<file path="config.mk">
export PLATFORM = ihp-sg13g2
export DESIGN_NAME = lane_jam_sensor
export DESIGN_NICKNAME = d
export VERILOG_FILES = /design/src/rtl/lane_jam_sensor.sv
export SDC_FILE = /design/constraint.sdc
export NUM_CORES = 1
export LEC_CHECK = 0
export BUFFER_PORTS_ARGS = -buffer_cell sg13g2_buf_2
export CAP_MARGIN = 20
export CELL_PAD_IN_SITES_DETAIL_PLACEMENT = 1
export CELL_PAD_IN_SITES_GLOBAL_PLACEMENT = 1
export CORE_MARGIN = 20
export CORE_UTILIZATION = 25
export DETAILED_ROUTE_END_ITERATION = 7
export GPL_TIMING_DRIVEN = 0
export PLACE_DENSITY_LB_ADDON = 0.1
export SLEW_MARGIN = 20
export SYNTH_ARGS = -nofsm -noshare
export SYNTH_HDL_FRONTEND = slang
export SYNTH_SLANG_ARGS = --single-unit
</file>
<file path="constraint.sdc">
create_clock -name clk -period 2.6 [get_ports clk]
set_clock_uncertainty 0.05 [all_clocks]
set_input_delay 0.26 -clock clk [delete_from_list [all_inputs] [get_ports clk]]
set_output_delay 0.26 -clock clk [all_outputs]
set_load 0.05 [all_outputs]
</file>
<file path="src/rtl/lane_jam_sensor.sv">
// Four-lane vehicle queue model: arrivals raise each count, granted lanes drain one car per
// DRAIN_CYCLES, jam flags use hysteresis. Define JAM_SENSOR_OVF_EN for sticky drop flags.
module lane_jam_sensor #(
   parameter int unsigned CNT_W        = 6,
   parameter int unsigned MAX_Q        = 40,
   parameter int unsigned JAM_ON       = 8,
   parameter int unsigned JAM_OFF      = 3,
   parameter int unsigned DRAIN_CYCLES = 2
) (
   input  logic             clk,
   input  logic             rst,
   input  logic [3:0]       car_arrive,
   input  logic             allow_0,
   input  logic             allow_1,
   input  logic             allow_2,
   input  logic             allow_3,
   output logic             jam_sensor_0,
   output logic             jam_sensor_1,
   output logic             jam_sensor_2,
   output logic             jam_sensor_3,
   output logic [CNT_W-1:0] q_len_0,
   output logic [CNT_W-1:0] q_len_1,
   output logic [CNT_W-1:0] q_len_2,
   output logic [CNT_W-1:0] q_len_3
`ifdef JAM_SENSOR_OVF_EN
   ,
   output logic [3:0]       overflow
`endif
);

   localparam int unsigned DCNT_W = (DRAIN_CYCLES > 1) ? $clog2(DRAIN_CYCLES) : 1;

   localparam logic [CNT_W-1:0]  MaxQ     = CNT_W'(MAX_Q);
   localparam logic [CNT_W-1:0]  JamOn    = CNT_W'(JAM_ON);
   localparam logic [CNT_W-1:0]  JamOff   = CNT_W'(JAM_OFF);
   localparam logic [DCNT_W-1:0] DcntLast = DCNT_W'(DRAIN_CYCLES - 1);

   logic [3:0]        allow;
   logic [3:0]        depart;
   logic [CNT_W-1:0]  q_len_q [4];
   logic [CNT_W-1:0]  q_len_d [4];
   logic [DCNT_W-1:0] dcnt_q  [4];
   logic [DCNT_W-1:0] dcnt_d  [4];
   logic [3:0]        jam_q;
   logic [3:0]        jam_d;

   assign allow = {allow_3, allow_2, allow_1, allow_0};

   always_comb begin
      for (int i = 0; i < 4; i++) begin
         dcnt_d[i]  = '0;
         depart[i]  = 1'b0;
         q_len_d[i] = q_len_q[i];
         jam_d[i]   = jam_q[i];

         if (allow[i]) begin
            dcnt_d[i] = (dcnt_q[i] == DcntLast) ? '0 : dcnt_q[i] + 1'b1;
         end
         // A drain tick on an empty queue is lost; the counter still wraps.
         depart[i] = allow[i] && (dcnt_q[i] == DcntLast) && (q_len_q[i] != '0);

         if (car_arrive[i] && !depart[i]) begin
            if (q_len_q[i] != MaxQ) begin
               q_len_d[i] = q_len_q[i] + 1'b1;
            end
         end else if (!car_arrive[i] && depart[i]) begin
            q_len_d[i] = q_len_q[i] - 1'b1;
         end

         if (q_len_d[i] >= JamOn) begin
            jam_d[i] = 1'b1;
         end else if (q_len_d[i] <= JamOff) begin
            jam_d[i] = 1'b0;
         end
      end
   end

   always_ff @(posedge clk or posedge rst) begin
      if (rst) begin
         for (int i = 0; i < 4; i++) begin
            q_len_q[i] <= '0;
            dcnt_q[i]  <= '0;
         end
         jam_q <= '0;
      end else begin
         for (int i = 0; i < 4; i++) begin
            q_len_q[i] <= q_len_d[i];
            dcnt_q[i]  <= dcnt_d[i];
         end
         jam_q <= jam_d;
      end
   end

`ifdef JAM_SENSOR_OVF_EN
   logic [3:0] overflow_q;
   logic [3:0] overflow_d;

   always_comb begin
      overflow_d = overflow_q;
      for (int i = 0; i < 4; i++) begin
         if (car_arrive[i] && !depart[i] && (q_len_q[i] == MaxQ)) begin
            overflow_d[i] = 1'b1;
         end
      end
   end

   always_ff @(posedge clk or posedge rst) begin
      if (rst) begin
         overflow_q <= '0;
      end else begin
         overflow_q <= overflow_d;
      end
   end

   assign overflow = overflow_q;
`endif

   assign q_len_0      = q_len_q[0];
   assign q_len_1      = q_len_q[1];
   assign q_len_2      = q_len_q[2];
   assign q_len_3      = q_len_q[3];
   assign jam_sensor_0 = jam_q[0];
   assign jam_sensor_1 = jam_q[1];
   assign jam_sensor_2 = jam_q[2];
   assign jam_sensor_3 = jam_q[3];

endmodule
</file>
* Yosys cells after proc, flatten, opt, wreduce, memory -nomap -nowiden
Cells that the tools add are included.
** Cells by class
- Add/sub/neg operators :: 12
- Reductions and logical operators :: 32
- Equal/unequal tests :: 4
- $lt $le $gt $ge :: 8
- Muxes and demuxes :: 28
** Operators with widths (count)
- $mux W6 :: 12
- $add A6 B1 Y6 const B :: 4
- $ge A6 B4 Y1 const B :: 4
- $le A6 B2 Y1 const B :: 4
- $ne A6 B6 Y1 const B :: 4
- $reduce_bool A6 Y1 :: 4
- $sub A6 B1 Y6 const B :: 4
- $logic_and A1 B1 Y1 :: 16
- $mux W1 :: 16
- $logic_not A1 Y1 :: 8
- $reduce_bool A2 Y1 :: 4
- $add A1 B1 Y1 const B :: 4
** Storage, ports and cells
- Input port bits :: 10
- Logic and storage cells :: 96
- Flip-flop bits (word level) :: 32
- Output and inout port bits :: 28

* Longest topological paths before layout
Gate-level depths: netlist (run 1).
- Word-level depth :: 8
- Mapped depth :: 6
- Gate-level depth less buffers :: 5

* Worst setup path before layout (run 1)
Ideal clock, no wire load.
- Path kind :: register to register
- Start point :: reg q_len_q (netlist bit q_len_3[1])
- End point :: reg jam_q[3]
- Buffers on the path :: 0
- Library setup time :: 119 ps
- Arrival time :: 1078 ps
- Period minus slack after synthesis :: 1247 ps
- Cell stages (with the launch flop) :: 6
- Required time :: 2431 ps
- Path slack :: 1353 ps
- Cell sequence :: dfrbpq_1 -> and2_1 -> and4_2 -> and4_1 -> a21oi_1 -> a21o_1
** Between the ends
- Word-level cells in the longest chain between the ends :: 7
- Elaborated cells between the ends (all ways) :: 15
- Classes of those cells :: add/sub: 2; order compare: 2; eq/ne: 1; mux: 4; reduce/logical: 6
** Ends and longest elaborated chain
- start: declaration :: RTL line 40 : logic [CNT_W-1:0] q_len_q [4];
- start signal: indexed assignment :: RTL line 87 : q_len_q[i] <= q_len_d[i];
- parallel branches: the longest is 4 deep, another holds $sub A6 B1 Y6
- $mux W6 * :: RTL line 62 : if (car_arrive[i] && !depart[i]) begin
- $ge A6 B4 Y1 / $le A6 B2 Y1 (equally long branches) :: RTL line 70, 72
- $mux W1 / $reduce_bool A2 Y1 (equally long branches)
- end signal: assignment :: RTL line 90 : jam_q <= jam_d;
- end: declaration :: RTL line 44 : logic [3:0] jam_q;
Every way passes the cells marked *.
A chain may end at the register's enable or synchronous reset.

* Final worst setup path (run 1)
Same ends and word-level chain as after synthesis.

==> metrics.md, run 1 <==
| Metric | Value |
|---|---|
| Chip Width | 158 um |
| Setup TNS | 0 ns |
| Max frequency | 794 MHz |
| Mapped Nets | 229 |
| Tmin final | 1.26 ns |
| Total GRT Usage | 4.03% |
| Well Taps | 0 |
| Crit. End Element | flop |
| Max_cap viols | 0 |
| Total CTS buffers | 9 |
| CP Class | reg -> reg |
| Status | finished clean |
| Slew HR | 85.1% |
| Crit-path max FO | 8 |
| Post-placement cell count | 269 |
| P_int | 1.34 mW |
| TritonRoute pass-1 iters | 4 |
| Cell count along the critical path | 6 |
| Drt drc | 0 |
| DRT iter0 DRCs | 52 |
| Tightest Pin Transition | 0.374 ns |
| Post-CTS setup repair buffer count | 0 |
| CP startpoint kind | flop |
| H-tree depth | 3 |
| Antenna Nets Post-Route | 0 |
| Slew Viols, Final | 0 |
| Sw power | 0.810 mW |
| CP peak stage delay | 0.24 ns |
| Die height | 158 um |
| Placeable core area | 13,300 um^2 |
| Crit path required time | 2.66 ns |
| Clock Power Share | 11.5% |
| Max VDD drop | 5540 uV |
| Maximum clock path buffer count | 2 |
| Root buf cell | buf_4 |
| Cell count after synthesis | 219 |
| Reg2reg path depth | 6 |
| Largest net degree at the start of global routing | 9 |
| Initial Util | 26.0% |
| PwrDens | 533 nW/um^2 |
| Fin. Hold Viols | 0 |
| Number of cells on the worst hold path | 2 |
| CTS tree | done |
| Hpwl dp | 5420 um |
| Share of layout cells above drive strength 1 | 20.5% |
| Crit path cell chain | buf_1 -> and2_1 -> and4_2 -> and4_1 -> a21oi_1 -> a21o_1 |
| Antenna violations before repair | 0 |
| Clock latency on the worst-skew pair | 0.22 ns |
| Worst path top cell family by delay | simple AND/OR/NAND/NOR gates |
| Vias in the first global route | 1,786 |
| Avg Cell Area, Syn | 15.9 um^2 |
| Flop pwr share | 47.6% |
| HP Class | in -> reg |
| Syn. warnings | 1 |
| Sequential share of the synthesized area | 45.1% |
| Mapped cell area | 3470 um^2 |
| Post_cts resized | 0 |
| Area of the multi-input gates | 1770 um^2 |
| Crit path max-delay cell type | and4_2 |
| Area Growth Syn to Fin | 16.1% |
| P_leak | 574 nW |
| Reg2Reg Launch Point | q_len_3[1] |
| Max-fanout violation count | 0 |
| Top Ports | 38 |
| Vias/cell | 5.99 |
| # diodes | 0 |
| Arrival time worst endpoint | 1.32 ns |
| Switch share | 37.7% |
| RSZ-0062 raised after global routing | no |
| Port-buffer cells | 36 |
| First-pass GRT wire length | 11,200 um |
| Logic gate share of total power | 40.9% |
| DRT Wirelength | 7080 um |
| Flops & latches, synth | 32 |
| WP buf/inv | 1 |
| GRT overflow | 0 |
| Hold Crit Start | allow_0 |
| Finished Layout Cells | 278 |
| Cts hold-fix bufs | 0 |
| Core Rows | 30 |
| Critical path origin | q_len_3[1] |
| Setup Viol. Count Final | 0 |
| Gpl congestion | 0.474 |
| Worst-path clk slew | 0.04 ns |
| Avg WL per Cell | 25.5 um |
| Library cells used by synthesis | 32 |
| Final nets | 290 |
| Final Cycle Share | 48.4% |
| Vias | 1,664 |
| Num Clock Sinks | 32 |
| FF+latch area | 1570 um^2 |
| Die ar. | 24,900 um^2 |
| Fillers | 988 |
==> power groups by stage <==
stage | clock network, mW | logic (mW) | registers, mW
finish | 0.248 | 0.880 | 1.02
global route | 0.278 | 0.953 | 1.05
CTS | 0.260 | 0.899 | 1.03
detailed placement | 0 | 0.896 | 1.03
global placement | 0 | 0.844 | 1.06
floorplan | 0 | 0.359 | 1.30
==> final timing paths <==
kind,to,slack (ns)
worst max-delay path,jam_q[3],1.34
worst min-delay path,dcnt_q[3],0.14
worst max register to register,jam_q[3],1.34
worst min register to register,dcnt_q[3],0.20
max in group asynchronous,dcnt_q[2],1.82
min in group asynchronous,q_len_0[2],0.35
==> cell families after synthesis <==
group / count (synthesis) / share of synthesized area, %
compound gates: 49 / 13.8
xor+xnor: 13 / 5.43
buf+inv: 14 / 3.76
flops: 32 / 45.1
mux: 7 / 3.66
simple gates: 104 / 28.2
==> synthesized netlist by cell type <==
| cell | number | share of area [%] |
|---|---|---|
| nor2b_1 | 12 | 3.1 |
| nand2_1 | 14 | 2.9 |
| and4_1 | 3 | 1.3 |
| xnor2_1 | 8 | 3.3 |
| nor3_1 | 11 | 2.9 |
| nand2b_2 | 1 | 0.42 |
| buf_8 | 1 | 0.68 |
| a21o_1 | 6 | 2.2 |
| nand2_2 | 1 | 0.31 |
| xor2_1 | 5 | 2.1 |
| buf_2 | 2 | 0.52 |
| o21ai_1 | 14 | 3.7 |
| nand4_1 | 6 | 1.9 |
| nand3_1 | 8 | 2.1 |
| nor4_2 | 2 | 1.3 |
| mux2_1 | 7 | 3.7 |
| or2_1 | 5 | 1.3 |
| and4_2 | 1 | 0.47 |
| a22oi_1 | 4 | 1.2 |
| a21oi_2 | 1 | 0.42 |
| nor2_1 | 20 | 4.2 |
| or4_1 | 2 | 0.84 |
| nand2b_1 | 4 | 1.0 |
| nand3b_1 | 1 | 0.37 |
| and3_1 | 3 | 1.1 |
| a21oi_1 | 24 | 6.3 |
| nor4_1 | 3 | 0.94 |
| buf_1 | 1 | 0.21 |
| dfrbpq_1 | 32 | 45 |
| and2_1 | 7 | 1.8 |
| buf_4 | 3 | 1.3 |
| inv_1 | 7 | 1.1 |
==> routing by layer <==
layer / up-vias / GRT usage, % / routed length [um]
Metal1: 921 / - / -
Metal2: 738 / 9.61 / 3870
Metal3: 5 / 6.82 / 3200
Metal5: - / 0 / 0
Metal4: 0 / 0 / 18
==> cells in the final DEF, fill, tap and decap left out <==
cell and count:
nor4_1 3, nand2_1 14, nor2b_1 12, nand3_1 8
buf_2 38, and4_2 1, xor2_1 5, nand2_2 1
and4_1 3, nor4_2 2, and3_1 3, buf_4 12
xnor2_1 8, dfrbpq_1 32, nand2b_2 1, o21ai_1 14
inv_1 7, or4_1 2, a21oi_1 24, nand2b_1 4
a22oi_1 4, buf_1 15, nor3_1 11, a21oi_2 1
buf_8 1, or2_1 5, nor2_1 20, nand4_1 6
mux2_1 7, and2_1 7, a21o_1 6, nand3b_1 1
==> stage by stage <==
stage | hold slack (ns) | cell area (um^2) | worst slack (ns) | utilization [%] | power, mW
after global routing | 0.127 | 4030 | 1.25 | 30.2 | 2.28
after CTS | 0.132 | 4030 | 1.33 | 30.2 | 2.19
after global placement | 0.186 | 3800 | 1.13 | 28.5 | 1.90
after detailed placement | 0.194 | 3900 | 1.24 | 29.3 | 1.93
final | 0.145 | 4030 | 1.34 | 30.2 | 2.15
after floorplan | 0.177 | 3470 | 1.35 | - | 1.65
==> registers in the layout, summed over array words and instances, names as in the netlist <==
register and flops:
q_len_0 6, q_len_1 6, q_len_2 6, q_len_3 6, dcnt_q 4, jam_q 4
==> final cells by class <==
cell class | count | area share (%)
Sequential cell | 32 | 38.9
Buffer | 7 | 2.30
Inverter | 7 | 0.945
Clock buffer | 9 | 3.24
Timing Repair Buffer | 50 | 10.6
Multi-Input combinational cell | 173 | 44.0
Note: power is estimated with default switching activity, not from simulation.
==> run 2: changes to the inputs <==
- clock period: 2.6 -> 1.3 ns (I/O delays scaled with it)
==> metrics.md, run 2 (synthesis gave the netlist of run 1 again) <==
| Metric | Value |
|---|---|
| P_leak | 572 nW (-0.43%) |
| CP Class | reg -> reg |
| PwrDens | 1060 nW/um^2 (+98%) |
| Top Ports | 38 (unchanged) |
| RR Endpoint | jam_q[2] |
| # diodes | 0 (unchanged) |
| Vias in the first global route | 1,786 (unchanged) |
| Vias/cell | 5.94 (-0.83%) |
| Reg2Reg Launch Point | q_len_2[0] |
| Crit-path max FO | 8 (unchanged) |
| Clock latency on the worst-skew pair | 0.22 ns (about the same) |
| Slew Viols, Final | 0 (unchanged) |
| Area Growth Syn to Fin | 17.3% |
| GRT overflow | 0 (unchanged) |
| Vias | 1,668 (+0.24%) |
| Final Util | 30.6% (+0.33 points) |
| Final nets | 293 (+1.0%) |
| Crit. End Element | flop |
| Number of cells on the worst hold path | 2 (unchanged) |
| Max_cap viols | 0 (unchanged) |
| Grt Metal3 use | 6.82% (unchanged) |
| Core Rows | 30 (unchanged) |
| Metal4 Usage GRT | 0% (unchanged) |
| DRT iter0 DRCs | 51 (-1.9%) |
| Status | finished clean |
| Die ar. | 24,900 um^2 (unchanged) |
| Crit path required time | 1.36 ns (-1.30 ns) |
| Fillers | 987 (-0.10%) |
| Root buf cell | buf_4 |
| Largest net degree at the start of global routing | 9 (unchanged) |
| Register-to-register setup slack | 0.06 ns (-1.28 ns) |
| Antenna Nets Post-Route | 0 (unchanged) |
| CP startpoint kind | flop |
| Gpl congestion | 0.474 (unchanged) |
| Post-layout worst setup margin | 0.0643 ns (-1.28 ns) |
| Maximum clock path buffer count | 2 (unchanged) |
| HP Class | in -> reg |
| Setup Viol. Count Final | 0 (unchanged) |
| Max VDD drop | 11,200 uV (+100%) |
| Well Taps | 0 (unchanged) |
| CTS tree | done |
| Port-buffer cells | 36 (unchanged) |
| Final Cycle Share | 95.1% (+47 points) |
| Max frequency | 809 MHz (+1.9%) |
| Slew HR | 85.1% (about the same) |
| Worst-path clk slew | 0.04 ns (about the same) |
| Arrival time worst endpoint | 1.29 ns (-0.03 ns) |
| Share of layout cells above drive strength 1 | 21.0% (+0.49 points) |
| RSZ-0062 raised after global routing | yes |
| Most frequent cells in the layout | buf_2 (40), dfrbpq_1 (32), a21oi_1 (24), nor2_1 (20) |
| Critical path origin | q_len_2[0] |
| Hold Crit Endpoint | dcnt_q[1] |
| Initial Util | 26.0% (unchanged) |
| H-tree depth | 3 (unchanged) |
| Hold Crit Start | allow_2 |
| Die height | 158 um (unchanged) |
| Total GRT Usage | 4.03% (unchanged) |
| Num Clock Sinks | 32 (unchanged) |
| Max-fanout violation count | 0 (unchanged) |
| GRT busiest layer | Metal2 |
| Metal2 GRT Util | 9.61% (unchanged) |
| Drt drc | 0 (unchanged) |
| First-pass GRT wire length | 11,200 um (unchanged) |
| Fin. Hold Viols | 0 (unchanged) |
| Reg2reg path depth | 5 (-1) |
| Tmin final | 1.24 ns (-0.0234 ns) |
| Placeable core area | 13,300 um^2 (unchanged) |
| Hpwl dp | 5420 um (unchanged) |
| Pre-CTS setup slack | 0.0392 ns (-1.20 ns) |
| Tightest Pin Transition | 0.374 ns (-0.000135 ns) |
| Chip Width | 158 um (unchanged) |
| Antenna violations before repair | 0 (unchanged) |
| DRT Wirelength | 7110 um (+0.42%) |
| Total CTS buffers | 9 (unchanged) |
| Commonest non-fill, non-tap cell in the layout | buf_2 |
| Avg WL per Cell | 25.3 um (-0.65%) |
| TritonRoute pass-1 iters | 4 (unchanged) |
-- run 2: power by group --
part | total, mW | internal (mW) | switching [mW]
Clock | 0.495 | 0.253 | 0.241
Combinational | 1.77 | 0.635 | 1.13
Sequential | 2.05 | 1.80 | 0.249
-- run 2: layout make-up --
type                       instances  area [um^2]  share of cell area [%]
multi-input combinational        173         1770                    43.5
inverter                           7         38.1                   0.935
sequential                        32         1570                    38.5
buffer                             7         92.5                    2.27
timing repair buffer              53          472                    11.6
clock buffer                       9          131                    3.21
-- run 2: timing repair --
action,in CTS,in global routing
setup buffers,0,1
hold endpoints to repair,0,2
hold buffers,0,2
setup endpoints to repair,0,4
gates resized for setup,0,1
-- run 2: through the flow --
step | instance area [um^2] | hold WS [ns] | TNS (ns) | total power [mW] | cells
2_1_floorplan | 3470 | 0.169 | 0 | 3.31 | 219
3_3_place_gp | 3800 | 0.186 | -0.877 | 3.81 | 255
3_5_place_dp | 3900 | 0.194 | 0 | 3.86 | 269
4_1_cts | 4030 | 0.00165 | 0 | 4.37 | 278
5_1_grt | 4080 | 0.00924 | -0.0280 | 4.57 | 281
6_report | 4080 | 0.0233 | 0 | 4.31 | 281
-- run 2: worst max-delay path, stage by stage, from the launching register on --
cell and delay, ns:
dfrbpq_1 0.26, and2_1 0.15, nand4_1 0.33, nor2_1 0.16, a21oi_1 0.06, a21o_1 0.11
-- run 2: worst max-delay path by stage --
stage | end | slack [ns] | cells after the start
floorplan | jam_q[3] | 0.05 | 5
global placement | dcnt_q[0] | -0.04 | 2
detailed placement | jam_q[3] | 0.04 | 6
CTS | jam_q[3] | 0.03 | 6
global route | jam_q[2] | -0.03 | 5
finish | jam_q[2] | 0.06 | 5
-- run 2: metal layers --
| metal | vias up | wire [um] |
|---|---|---|
| Metal1 | 928 | - |
| Metal2 | 737 | 3920 |
| Metal3 | 3 | 3180 |
| Metal4 | 0 | 10 |
| Metal5 | - | 0 |
